==> src/rtl/led_fade_driver.sv <==
// Per-LED PWM driver with a linear fade-out after each pattern bit drops,
// producing a trailing "comet tail" behind an LED chaser pattern.
module led_fade_driver #(
  parameter int unsigned N_LEDS     = 8,
  parameter int unsigned PWM_BITS   = 8,
  parameter int unsigned DECAY_LOG2 = 14,
  parameter int unsigned DECAY_STEP = 16
) (
  input  logic              clk,
  input  logic              resetn,
  input  logic [N_LEDS-1:0] pattern_in,
  output logic [N_LEDS-1:0] led_out,
  output logic              pwm_sync
);

  localparam int unsigned SUB_W = PWM_BITS + 1;
  localparam logic [PWM_BITS-1:0] B_MAX   = '1;
  localparam logic [SUB_W-1:0]    STEP_EXT = SUB_W'(DECAY_STEP);

  logic [N_LEDS-1:0]     pattern_q;
  logic [PWM_BITS-1:0]   pwm_cnt;
  logic [DECAY_LOG2-1:0] prescaler;
  logic [PWM_BITS-1:0]   bright [N_LEDS];
  logic [PWM_BITS-1:0]   duty   [N_LEDS];

  logic                  decay_tick_c;
  logic                  wrap_c;
  logic [SUB_W-1:0]      diff_c       [N_LEDS];
  logic [PWM_BITS-1:0]   bright_nxt_c [N_LEDS];

  // Period and decay strobes derived from the free-running counters
  always_comb begin
    decay_tick_c = &prescaler;
    wrap_c       = &pwm_cnt;
  end

  // Next brightness: load on pattern, else saturating linear decay on tick
  always_comb begin
    for (int i = 0; i < int'(N_LEDS); i++) begin
      diff_c[i]       = {1'b0, bright[i]} - STEP_EXT;
      bright_nxt_c[i] = bright[i];
      if (pattern_q[i]) begin
        bright_nxt_c[i] = B_MAX;
      end else if (decay_tick_c) begin
        bright_nxt_c[i] = diff_c[i][SUB_W-1] ? '0 : diff_c[i][PWM_BITS-1:0];
      end
    end
  end

  // Input register and free-running PWM / decay counters
  always_ff @(posedge clk or negedge resetn) begin
    if (!resetn) begin
      pattern_q <= '0;
      pwm_cnt   <= '0;
      prescaler <= '0;
    end else begin
      pattern_q <= pattern_in;
      pwm_cnt   <= pwm_cnt + PWM_BITS'(1);
      prescaler <= prescaler + DECAY_LOG2'(1);
    end
  end

  // Brightness state and duty latch; duty only moves at period boundaries
  always_ff @(posedge clk or negedge resetn) begin
    if (!resetn) begin
      for (int i = 0; i < int'(N_LEDS); i++) begin
        bright[i] <= '0;
        duty[i]   <= '0;
      end
    end else begin
      for (int i = 0; i < int'(N_LEDS); i++) begin
        bright[i] <= bright_nxt_c[i];
        if (wrap_c) begin
          duty[i] <= bright[i];
        end
      end
    end
  end

  // PWM compare; full duty stays high through every slot
  always_ff @(posedge clk or negedge resetn) begin
    if (!resetn) begin
      led_out  <= '0;
      pwm_sync <= 1'b0;
    end else begin
      for (int i = 0; i < int'(N_LEDS); i++) begin
        led_out[i] <= (duty[i] == B_MAX) || (pwm_cnt < duty[i]);
      end
      pwm_sync <= (pwm_cnt == '0);
    end
  end

endmodule

==> config.mk <==
export PLATFORM = asap7
export DESIGN_NAME = led_fade_driver
export DESIGN_NICKNAME = d
export VERILOG_FILES = /design/src/rtl/led_fade_driver.sv
export SDC_FILE = /design/constraint.sdc
export NUM_CORES = 1
export LEC_CHECK = 0
export BUFFER_PORTS_ARGS = -buffer_cell BUFx2_ASAP7_75t_R
export CELL_PAD_IN_SITES_DETAIL_PLACEMENT = 1
export CELL_PAD_IN_SITES_GLOBAL_PLACEMENT = 2
export CORE_MARGIN = 1
export CORE_UTILIZATION = 30
export CORNER = WC
export CTS_CLUSTER_SIZE = 28
export DETAILED_ROUTE_END_ITERATION = 10
export GPL_TIMING_DRIVEN = 0
export PLACE_DENSITY = 0.72
export SYNTH_ARGS = -nofsm -noshare
export SYNTH_HDL_FRONTEND = slang
export SYNTH_SLANG_ARGS = --single-unit
export TNS_END_PERCENT = 100
==> constraint.sdc <==
# times in ps, capacitances in fF
create_clock -name clk -period 620 [get_ports clk]
set_clock_uncertainty 20 [all_clocks]
set_input_delay 124 -clock clk [delete_from_list [all_inputs] [get_ports clk]]
set_output_delay 124 -clock clk [all_outputs]
set_load 1 [all_outputs]
==> impl_results.md, run 1 <==
* Post-cts hold buffer count at 9
* Sw Share at 23.46%
* Dpl cell area at 98.81 µm²
* DRC violations left at 0
* Simple-gate share of the synthesized area at 19.47%
* Num rows at 63
* Total wire length at 1765 µm
* RSZ-0062 raised after global routing: false
* Int Pwr at 0.0002598 W
* Synth Instances at 556
* Gr usage total at 6.220%
* Cell variety after synth at 33
* Comb power frac at 3.8%
* Share of cells above drive strength 1 at 29.34%
* Compound-gate portion of the synthesized area at 16.95%
* Max Slew Vio Count at 0
* Clk slew on worst S/H paths at 21 ps
* Async set-or-reset flop fraction in the synthesized netlist at 100.0%
* Wirelength per Cell at 2.031 µm
* Finished layout cell area at 105.5 µm²
* Seq/Total Area, Yosys at 51.41%
* Crit-path max FO at 10
* Net switching power at 0.00007996 W
* Final Core Density at 36.35%
* Crit. End Element: flip-flop
* Final Non-Filler Cells at 869
* Post-CTS Setup Inserts at 0
* Critical path data required time at 689 ps
* CP Capture Point: duty[23]$_DFFE_PN0P_
* Maximum VDD drop at 0.001261 V
* Final setup fails at 0
* Cell Area, Synth at 87.74 µm²
* I/O pins at 19
* Slowest-stage cell, CP: DFFASRHQNx1
* CP max stage delay at 121 ps
* Status: complete, no violations
* Core region area at 290.3 µm²
* Grt total ovfl at 0
* # fillers at 1603
* Static leakage at 1163 nW
* PortBufs at 18
* Critical path's top delay family: simple AND/OR/NAND/NOR gates
* Htree depth at 4
* Number of cells after detailed placement at 820
* CTS tree: built
* CTS root buf: BUFx4
* First-pass GRT wire length at 2880 µm
* Crit Path Class: reg2reg
* NumNets Final at 740
* Die height at 19.10 µm
* CP arrival at 625 ps
* Antenna Nets Post-Route at 0
* Number of global-route vias before repair at 5566
* Routability cong. at 0.5688
* Adder-Cell Fraction of Synth Area at 0.1496%
* Post-synthesis xor/xnor area fraction at 6.049%
* Post-CTS sizing at 0
* Crit share post-route at 89.65%
* N_diodes at 0
* Reg-to-reg slack, setup at 64 ps
* Clk pwr share at 60.2%
* Worst path depth at 6
* Largest net degree at the start of global routing at 48
* Die area at 364.8 µm²
* Flops & latches, synth at 119
* PD cells at 3231 mW/mm²
* Slew headroom at 58.13%
* CP startpoint kind: flip-flop
* Cells along the critical path: OR4x1, OR4x1, BUFx2, NOR2x1, BUFx2, OA21x2
* CP bufs+invs at 2
* Clock latency on the worst-skew pair at 124 ps
* Vias per std cell at 6.510
* Fmax achieved at 1799 MHz
* Num CTS Buffers at 17
* Post-Syn Area per Cell at 0.1578 µm²
* Reg2reg path depth at 6
* Flop pwr share at 36.1%
* Yosys warnings at 1
* Detailed placement HPWL at 1288 µm
* DR vias at 5657
* Least-Margin Pin Slew at 134.0 ps
* RR Startpoint: pwm_cnt[0]$_DFF_PN0_
* RR Endpoint: duty[23]$_DFFE_PN0P_
* Die X-Extent at 19.10 µm
* Sink Count at 119
* HP Class: in2async
* Longest Clk Path Bufs at 2
* First-pass iteration count of the detailed router at 4
* Fin Setup TNS at 0 ps
* Tot Pwr at 0.0003409 W
* Final Hold Viols at 0
* Final Critical Period at 555.8 ps
* Post-synth top flop: DFFASRHQNx1
* Initial Util at 30.23%
* Iteration-0 DRC Markers at 164
* Max-Cap Viols at 0
* CP Launch Point: pwm_cnt[0]$_DFF_PN0_
* Area grow syn2layout at 20.24%
* Main combinational cell family by area after synthesis: simple AND/OR/NAND/NOR gates
-- worst register-to-register path, delay by kind of cell (launching register included) --
family	cells	stage delay, ps
AO/OA/AOI/OAI	1	49
buffers and inverters	2	121
flip-flops	1	121
AND/OR/NAND/NOR	3	210
-- registers in the layout, indices dropped and copies added (netlist names) --
register,count
prescaler,14
bright,40
pwm_sync,1
pwm_cnt,8
duty,40
pattern_q,8
led_out,8
-- kinds of logic after synthesis --
family / after synthesis
DFF: 119
and+or+nand+nor: 181
xor gates and xnor gates: 33
AOI/OAI and AO/OA: 131
buffers and inverters: 90
other: 1
adders and majority gates: 1
-- routing by layer --
| metal | vias up | wire [µm] | GRT usage (%) |
|---|---|---|---|
| M7 | - | 0 | 0 |
| M5 | 0 | 36 | 1.900 |
| M6 | 0 | 0 | 0 |
| M2 | 3297 | 751 | 14.03 |
| M4 | 26 | 88 | 1.634 |
| M3 | 193 | 889 | 12.76 |
| M1 | 2141 | - | - |
-- layout by cell type, fill, tap and decap left out, drive strengths merged --
master / instances
NAND3: 7
TIEHI: 119
OR3: 44
NAND2: 24
AO21: 25
AND2: 29
NOR2: 13
OR2: 9
XNOR2: 15
INV: 59
OR4: 8
OA22: 3
OAI21: 14
AND4: 13
XOR2: 18
DFFASRHQN: 119
OR5: 7
MAJ: 1
AOI22: 10
AOI21: 25
AND5: 7
OA211: 4
BUF: 100
OA21: 33
AO221: 5
AO22: 11
AO31: 1
AND3: 20
-- cell usage after synthesis, drive strengths merged, types with 15 or more instances --
master | count | share of area, %
AND3 | 20 | 2.0
OA21 | 33 | 3.8
XNOR2 | 15 | 2.7
INV | 55 | 2.7
NAND2 | 24 | 2.4
AO21 | 25 | 2.5
AOI21 | 25 | 3.3
BUF | 35 | 3.2
XOR2 | 18 | 3.3
AND2 | 29 | 2.9
DFFASRHQN | 119 | 51
OR3 | 44 | 4.4
-- through the flow --
step / hold WS (ps) / worst slack (ps)
after floorplan: 57.99 / 97.21
after global routing: 7.619 / 46.19
final: 13.74 / 64.18
after global placement: 60.15 / 70.40
after CTS: 2.061 / 62.75
after detailed placement: 61.14 / 69.54
-- how the worst min path moves through the flow --
stage	endpoint	depth (start not counted)
finish	bright[58]$_DFFE_PN0P_	2
global route	duty[60]$_DFFE_PN0P_	2
CTS	pattern_q[4]$_DFF_PN0_	2
detailed placement	bright[7]$_DFFE_PN0P_	1
global placement	bright[7]$_DFFE_PN0P_	1
floorplan	bright[47]$_DFFE_PN0P_	1
-- cell type report --
class                   count  area [µm²]  share of cell area [%]
clock inverters             4      0.2916                  0.2764
tie cells                 119       5.205                   4.934
flip-flops and latches    119       45.11                   42.76
inverters                  55       2.406                   2.280
well taps                 126       3.674                   3.483
clock buffers              28       5.161                   4.892
multi-input cells         346       37.40                   35.45
plain buffers              35       2.785                   2.640
repair buffers             37       3.470                   3.289
-- power groups by stage --
stage | combinational (W) | clock [W] | sequential (W)
after floorplan | 0.00000549 | 0 | 0.000126
after global placement | 0.00000974 | 0 | 0.000126
after detailed placement | 0.0000114 | 0 | 0.000126
after CTS | 0.0000122 | 0.000208 | 0.000123
after global routing | 0.0000140 | 0.000216 | 0.000123
final | 0.0000129 | 0.000205 | 0.000123
No activity file was read; power rests on OpenSTA's default activity.
==> run 2: changes to the inputs <==
- CORE_UTILIZATION: 30 -> 35
- PLACE_DENSITY: 0.72 -> 0.79
==> run 2 against run 1 <==
Setup slack better by 1.7 ps. Cell area is 0.44% lower. Wire length is 0.17% higher. Non-clock buffer count is 1 lower. Power is 0.55% higher. Count of clock-buffer cells in the layout is 1 lower. Maximum frequency is 0.30% higher. Clock power hardly changed. Critical path type unchanged. Critical endpoint unchanged. Largest power group unchanged.
==> impl_results.md, run 2 (synthesis results as in run 1) <==
* Die X-Extent at 17.83 µm
* Final Hold Viols at 0
* Clk slew on worst S/H paths at 20 ps
* Routability cong. at 0.5408
* CP Launch Point: pwm_cnt[0]$_DFF_PN0_
* CTS root buf: BUFx4
* Total wire length at 1768 µm
* Share of cells above drive strength 1 at 29.15%
* Detailed placement HPWL at 1264 µm
* Gr usage total at 7.043%
* Final WS setup at 65.86 ps
* Clock latency on the worst-skew pair at 125 ps
* Slowest-stage cell, CP: DFFASRHQNx1
* Largest net degree at the start of global routing at 45
* Iteration-0 DRC Markers at 144
* Sink Count at 119
* Cells along the critical path: OR4x1, OR4x1, BUFx2, NOR2x1, BUFx2, OA21x2
* Final Critical Period at 554.1 ps
* Num rows at 58
* First-pass iteration count of the detailed router at 3
* Initial Util at 35.53%
* Wirelength per Cell at 2.063 µm
* NumNets Final at 739
* Commonest cells after routing, fill and taps aside: DFFASRHQNx1 (119), TIEHIx1 (119), BUFx2 (65)
* Post-CTS Setup Inserts at 0
* Longest Clk Path Bufs at 2
* CTS tree: built
* Core region area at 246.9 µm²
* Crit share post-route at 89.38%
* Vias per std cell at 6.719
* Final setup fails at 0
* HP Class: in2reg
* Hold_sp: pattern_in[5]
* Num CTS Buffers at 17
* CP max stage delay at 121 ps
* Slew headroom at 56.55%
* RSZ-0062 raised after global routing: false
* I/O pins at 19
* Grt total ovfl at 0
* Crit. End Element: flip-flop
* Status: complete, no violations
* CP bufs+invs at 2
* Maximum VDD drop at 0.001231 V
* Critical path data required time at 689 ps
* Crit-path max FO at 10
* Max Slew Vio Count at 0
* RR Startpoint: pwm_cnt[0]$_DFF_PN0_
* First-pass GRT wire length at 2892 µm
* Crit Path Class: reg2reg
* Post-place setup slack at 70.97 ps
* Htree depth at 4
* # fillers at 1440
* Top flop regs: bright: 40 flops, duty: 40 flops, prescaler: 14 flops
* PortBufs at 18
* Die height at 17.83 µm
* Fmax achieved at 1805 MHz
* DR vias at 5758
* Die area at 318.0 µm²
* CP startpoint kind: flip-flop
* Post-CTS sizing at 0
* N_diodes at 0
* Area grow syn2layout at 19.71%
* Fin Setup TNS at 0 ps
* CP arrival at 623 ps
* Antenna Nets Post-Route at 0
* Number of global-route vias before repair at 5580
* Critical path's top delay family: simple AND/OR/NAND/NOR gates
* Max-Cap Viols at 0
* DRC violations left at 0
* Static leakage at 1160 nW
* PD cells at 3264 mW/mm²
* Least-Margin Pin Slew at 139.1 ps
==> run 2: path summary, 6_finish.rpt <==
kind,to,slack (ps),depth (start not counted)
worst min register to register,duty[51]$_DFFE_PN0P_,58,1
max in group asynchronous,duty[62]$_DFFE_PN0P_,393,4
worst max-delay path,duty[23]$_DFFE_PN0P_,66,6
worst max register to register,duty[23]$_DFFE_PN0P_,66,6
min in group asynchronous,prescaler[13]$_DFF_PN0_,12,2
worst min-delay path,pattern_q[5]$_DFF_PN0_,9,2
==> run 2: metrics by stage <==
stage | utilization, % | hold WS [ps] | area (µm²) | total power [W] | std cells
after floorplan | - | 57.99 | 92.90 | 0.0001311 | 674
after global placement | 39.53 | 60.37 | 97.60 | 0.0001359 | 808
after detailed placement | 39.85 | 60.51 | 98.40 | 0.0001368 | 810
after CTS | 42.33 | 2.304 | 104.5 | 0.0003446 | 850
after global routing | 42.54 | 0.3910 | 105.0 | 0.0003531 | 857
final | 42.54 | 8.762 | 105.0 | 0.0003428 | 857
==> run 2: report_power, final <==
| part | internal (W) | leakage [nW] | switching (W) |
|---|---|---|---|
| clock network | 0.000135 | 110 | 0.0000717 |
| logic | 0.00000299 | 771 | 0.00000887 |
| registers | 0.000122 | 279 | 0.000000617 |
| total | 0.000260 | 1160 | 0.0000812 |
==> run 2: layout make-up <==
type / count / area (µm²) / share of cell area (%)
Multi-Input combinational cell: 346 / 37.40 / 35.61
Tie cell: 119 / 5.205 / 4.956
Inverter: 55 / 2.406 / 2.290
Buffer: 35 / 2.785 / 2.651
Tap cell: 116 / 3.383 / 3.220
Clock buffer: 27 / 5.161 / 4.914
Timing Repair Buffer: 36 / 3.281 / 3.123
Clock inverter: 4 / 0.3062 / 0.2915
Sequential cell: 119 / 45.11 / 42.95
==> run 2: timing repair <==
| item | CTS | global route |
|---|---|---|
| endpoints found under the setup margin | 0 | 0 |
| hold buffers | 9 | 7 |
| hold endpoints to repair | 43 | 7 |
==> run 2: metal layers <==
layer | vias to the layer above | GRT usage [%] | routed length [µm] | part of all wire, %
M1 | 2138 | - | - | -
M2 | 3390 | 16.60 | 740 | 42
M3 | 200 | 14.30 | 910 | 51
M4 | 30 | 1.717 | 85 | 4.8
M5 | 0 | 1.888 | 32 | 1.8
M6 | 0 | 0 | 0 | 0
M7 | - | 0 | 0 | 0
==> run 3: changes to the inputs <==
- MAX_ROUTING_LAYER: not set -> M5
==> run 3 against run 2 <==
Combinational power barely moved. Cell count unchanged. Critical path depth is the same. Sequential cell count is the same. Highest routed layer unchanged. Sequential power about the same. First-iteration DRC count shrank 1.4%. Maximum frequency is 0.30% higher. Largest power group unchanged. Clock power about the same.
==> impl_results.md, run 3 (synthesis results as in run 1) <==
* Maximum VDD drop at 0.001227 V
* Crit-path max FO at 10
* Iteration-0 DRC Markers at 142
* Max Slew Vio Count at 0
* Clk slew on worst S/H paths at 20 ps
* Total wire length at 1764 µm
* Crit Path Class: reg2reg
* Routability cong. at 0.5883
* Share of cells above drive strength 1 at 29.15%
* PortBufs at 18
* Die height at 17.83 µm
* Sink Count at 119
* Static leakage at 1160 nW
* Final Critical Period at 552.5 ps
* Number of global-route vias before repair at 5560
* DRC violations left at 0
* Routed M4 length at 81 µm
* Reg-to-reg slack, setup at 68 ps
* Critical path data required time at 689 ps
* HP Class: in2reg
* CP startpoint kind: flip-flop
* Status: complete, no violations
* Number of cells after detailed placement at 810
* Crit. End Element: flip-flop
* Die area at 318.0 µm²
* RR Startpoint: pwm_cnt[0]$_DFF_PN0_
* Max-Cap Viols at 0
* DR vias at 5672
* Largest net degree at the start of global routing at 45
* Least-Margin Pin Slew at 136.8 ps
* M2 WL at 740 µm
* First-pass GRT wire length at 2893 µm
* RR Endpoint: duty[46]$_DFFE_PN0P_
* RSZ-0062 raised after global routing: false
* Clock latency on the worst-skew pair at 126 ps
* Commonest cells after routing, fill and taps aside: DFFASRHQNx1 (119), TIEHIx1 (119), BUFx2 (65)
* Final Non-Filler Cells at 857
* Slew headroom at 57.24%
* Final setup fails at 0
* CTS tree: built
* Vias per std cell at 6.618
* Top flop regs: bright: 40 flops, duty: 40 flops, prescaler: 14 flops
* Htree depth at 4
* Final Hold Viols at 0
* Core region area at 246.9 µm²
* CP arrival at 621 ps
* PD cells at 3259 mW/mm²
* Longest Clk Path Bufs at 2
* Detailed placement HPWL at 1264 µm
* Fin Setup TNS at 0 ps
* Worst Hold End: pattern_q[5]$_DFF_PN0_
* Wirelength per Cell at 2.058 µm
* Grt total ovfl at 0
* NumNets Final at 739
* Area grow syn2layout at 19.71%
* M3 wire length at 912 µm
* Num rows at 58
* Initial Util at 35.53%
* Fmax achieved at 1810 MHz
* Antenna Nets Post-Route at 0
* I/O pins at 19
* Gr usage total at 9.196%
* Crit share post-route at 89.11%
* Hold_sp: pattern_in[5]
* N_diodes at 0
* CTS root buf: BUFx4
* Reg2reg path depth at 6
* Die X-Extent at 17.83 µm
* Hold Crit Depth at 2
* First-pass iteration count of the detailed router at 4
* Num CTS Buffers at 17
## run 3: critical path, cell delays in order (launching register included)
cell and delay (ps):
DFFASRHQNx1 121, OR4x1 98, OR4x1 71, BUFx2 53
NOR2x1 35, BUFx2 66, OA21x2 48
## run 3: worst max path at each step
stage          slack (ps)              startpoint  cells past startpoint                 endpoint
4_1_cts                68  prescaler[0]$_DFF_PN0_                      6   bright[61]$_DFFE_PN0P_
3_3_place_gp           77  prescaler[0]$_DFF_PN0_                      7   bright[62]$_DFFE_PN0P_
2_1_floorplan          97  prescaler[0]$_DFF_PN0_                      6  prescaler[13]$_DFF_PN0_
6_report               68    pwm_cnt[0]$_DFF_PN0_                      6     duty[46]$_DFFE_PN0P_
3_5_place_dp           71  prescaler[0]$_DFF_PN0_                      7   bright[53]$_DFFE_PN0P_
5_1_grt                52  prescaler[0]$_DFF_PN0_                      6   bright[61]$_DFFE_PN0P_
## run 3: timing repair
item                                   in CTS  in global routing
setup endpoints to repair                   0                  0
hold buffers                                9                  7
gates resized for setup                     0                  0
endpoints found under the hold margin      43                  7
setup buffers                               0                  0
## run 3: layer usage
layer  GRT usage [%]  up-vias  part of all wire, %
M1                 -     2138                    -
M2             16.60     3315                   42
M3             14.36      189                   52
M4             1.765       30                  4.6
M5             1.800        0                  1.7
M6                 -        0                    0
M7                 -        -                    0
## run 3: stage by stage
stage               power (W)  hold WS (ps)  utilization (%)  instance area (µm²)  worst slack, ps
finish              0.0003423         8.971            42.54                105.0            67.53
global route        0.0003533       0.07973            42.54                105.0            51.79
CTS                 0.0003446         2.255            42.33                104.5            68.33
detailed placement  0.0001368         60.51            39.85                98.40            70.90
global placement    0.0001359         60.37            39.53                97.60            76.73
floorplan           0.0001311         57.99                -                92.90            97.21
## run 3: area by class of cell
type                       instances  area [µm²]
timing repair buffer              36       3.281
fill                            1440       141.9
sequential                       119       45.11
clock buffer                      27       5.161
tie                              119       5.205
inverter                          55       2.406
buffer                            35       2.785
tap                              116       3.383
clock inverter                     4      0.3062
multi-input combinational        346       37.40
## run 3: power breakdown
part	switching, W	internal, W
clock network	0.0000712	0.000135
logic	0.00000888	0.00000299
registers	0.000000617	0.000122
total	0.0000807	0.000260
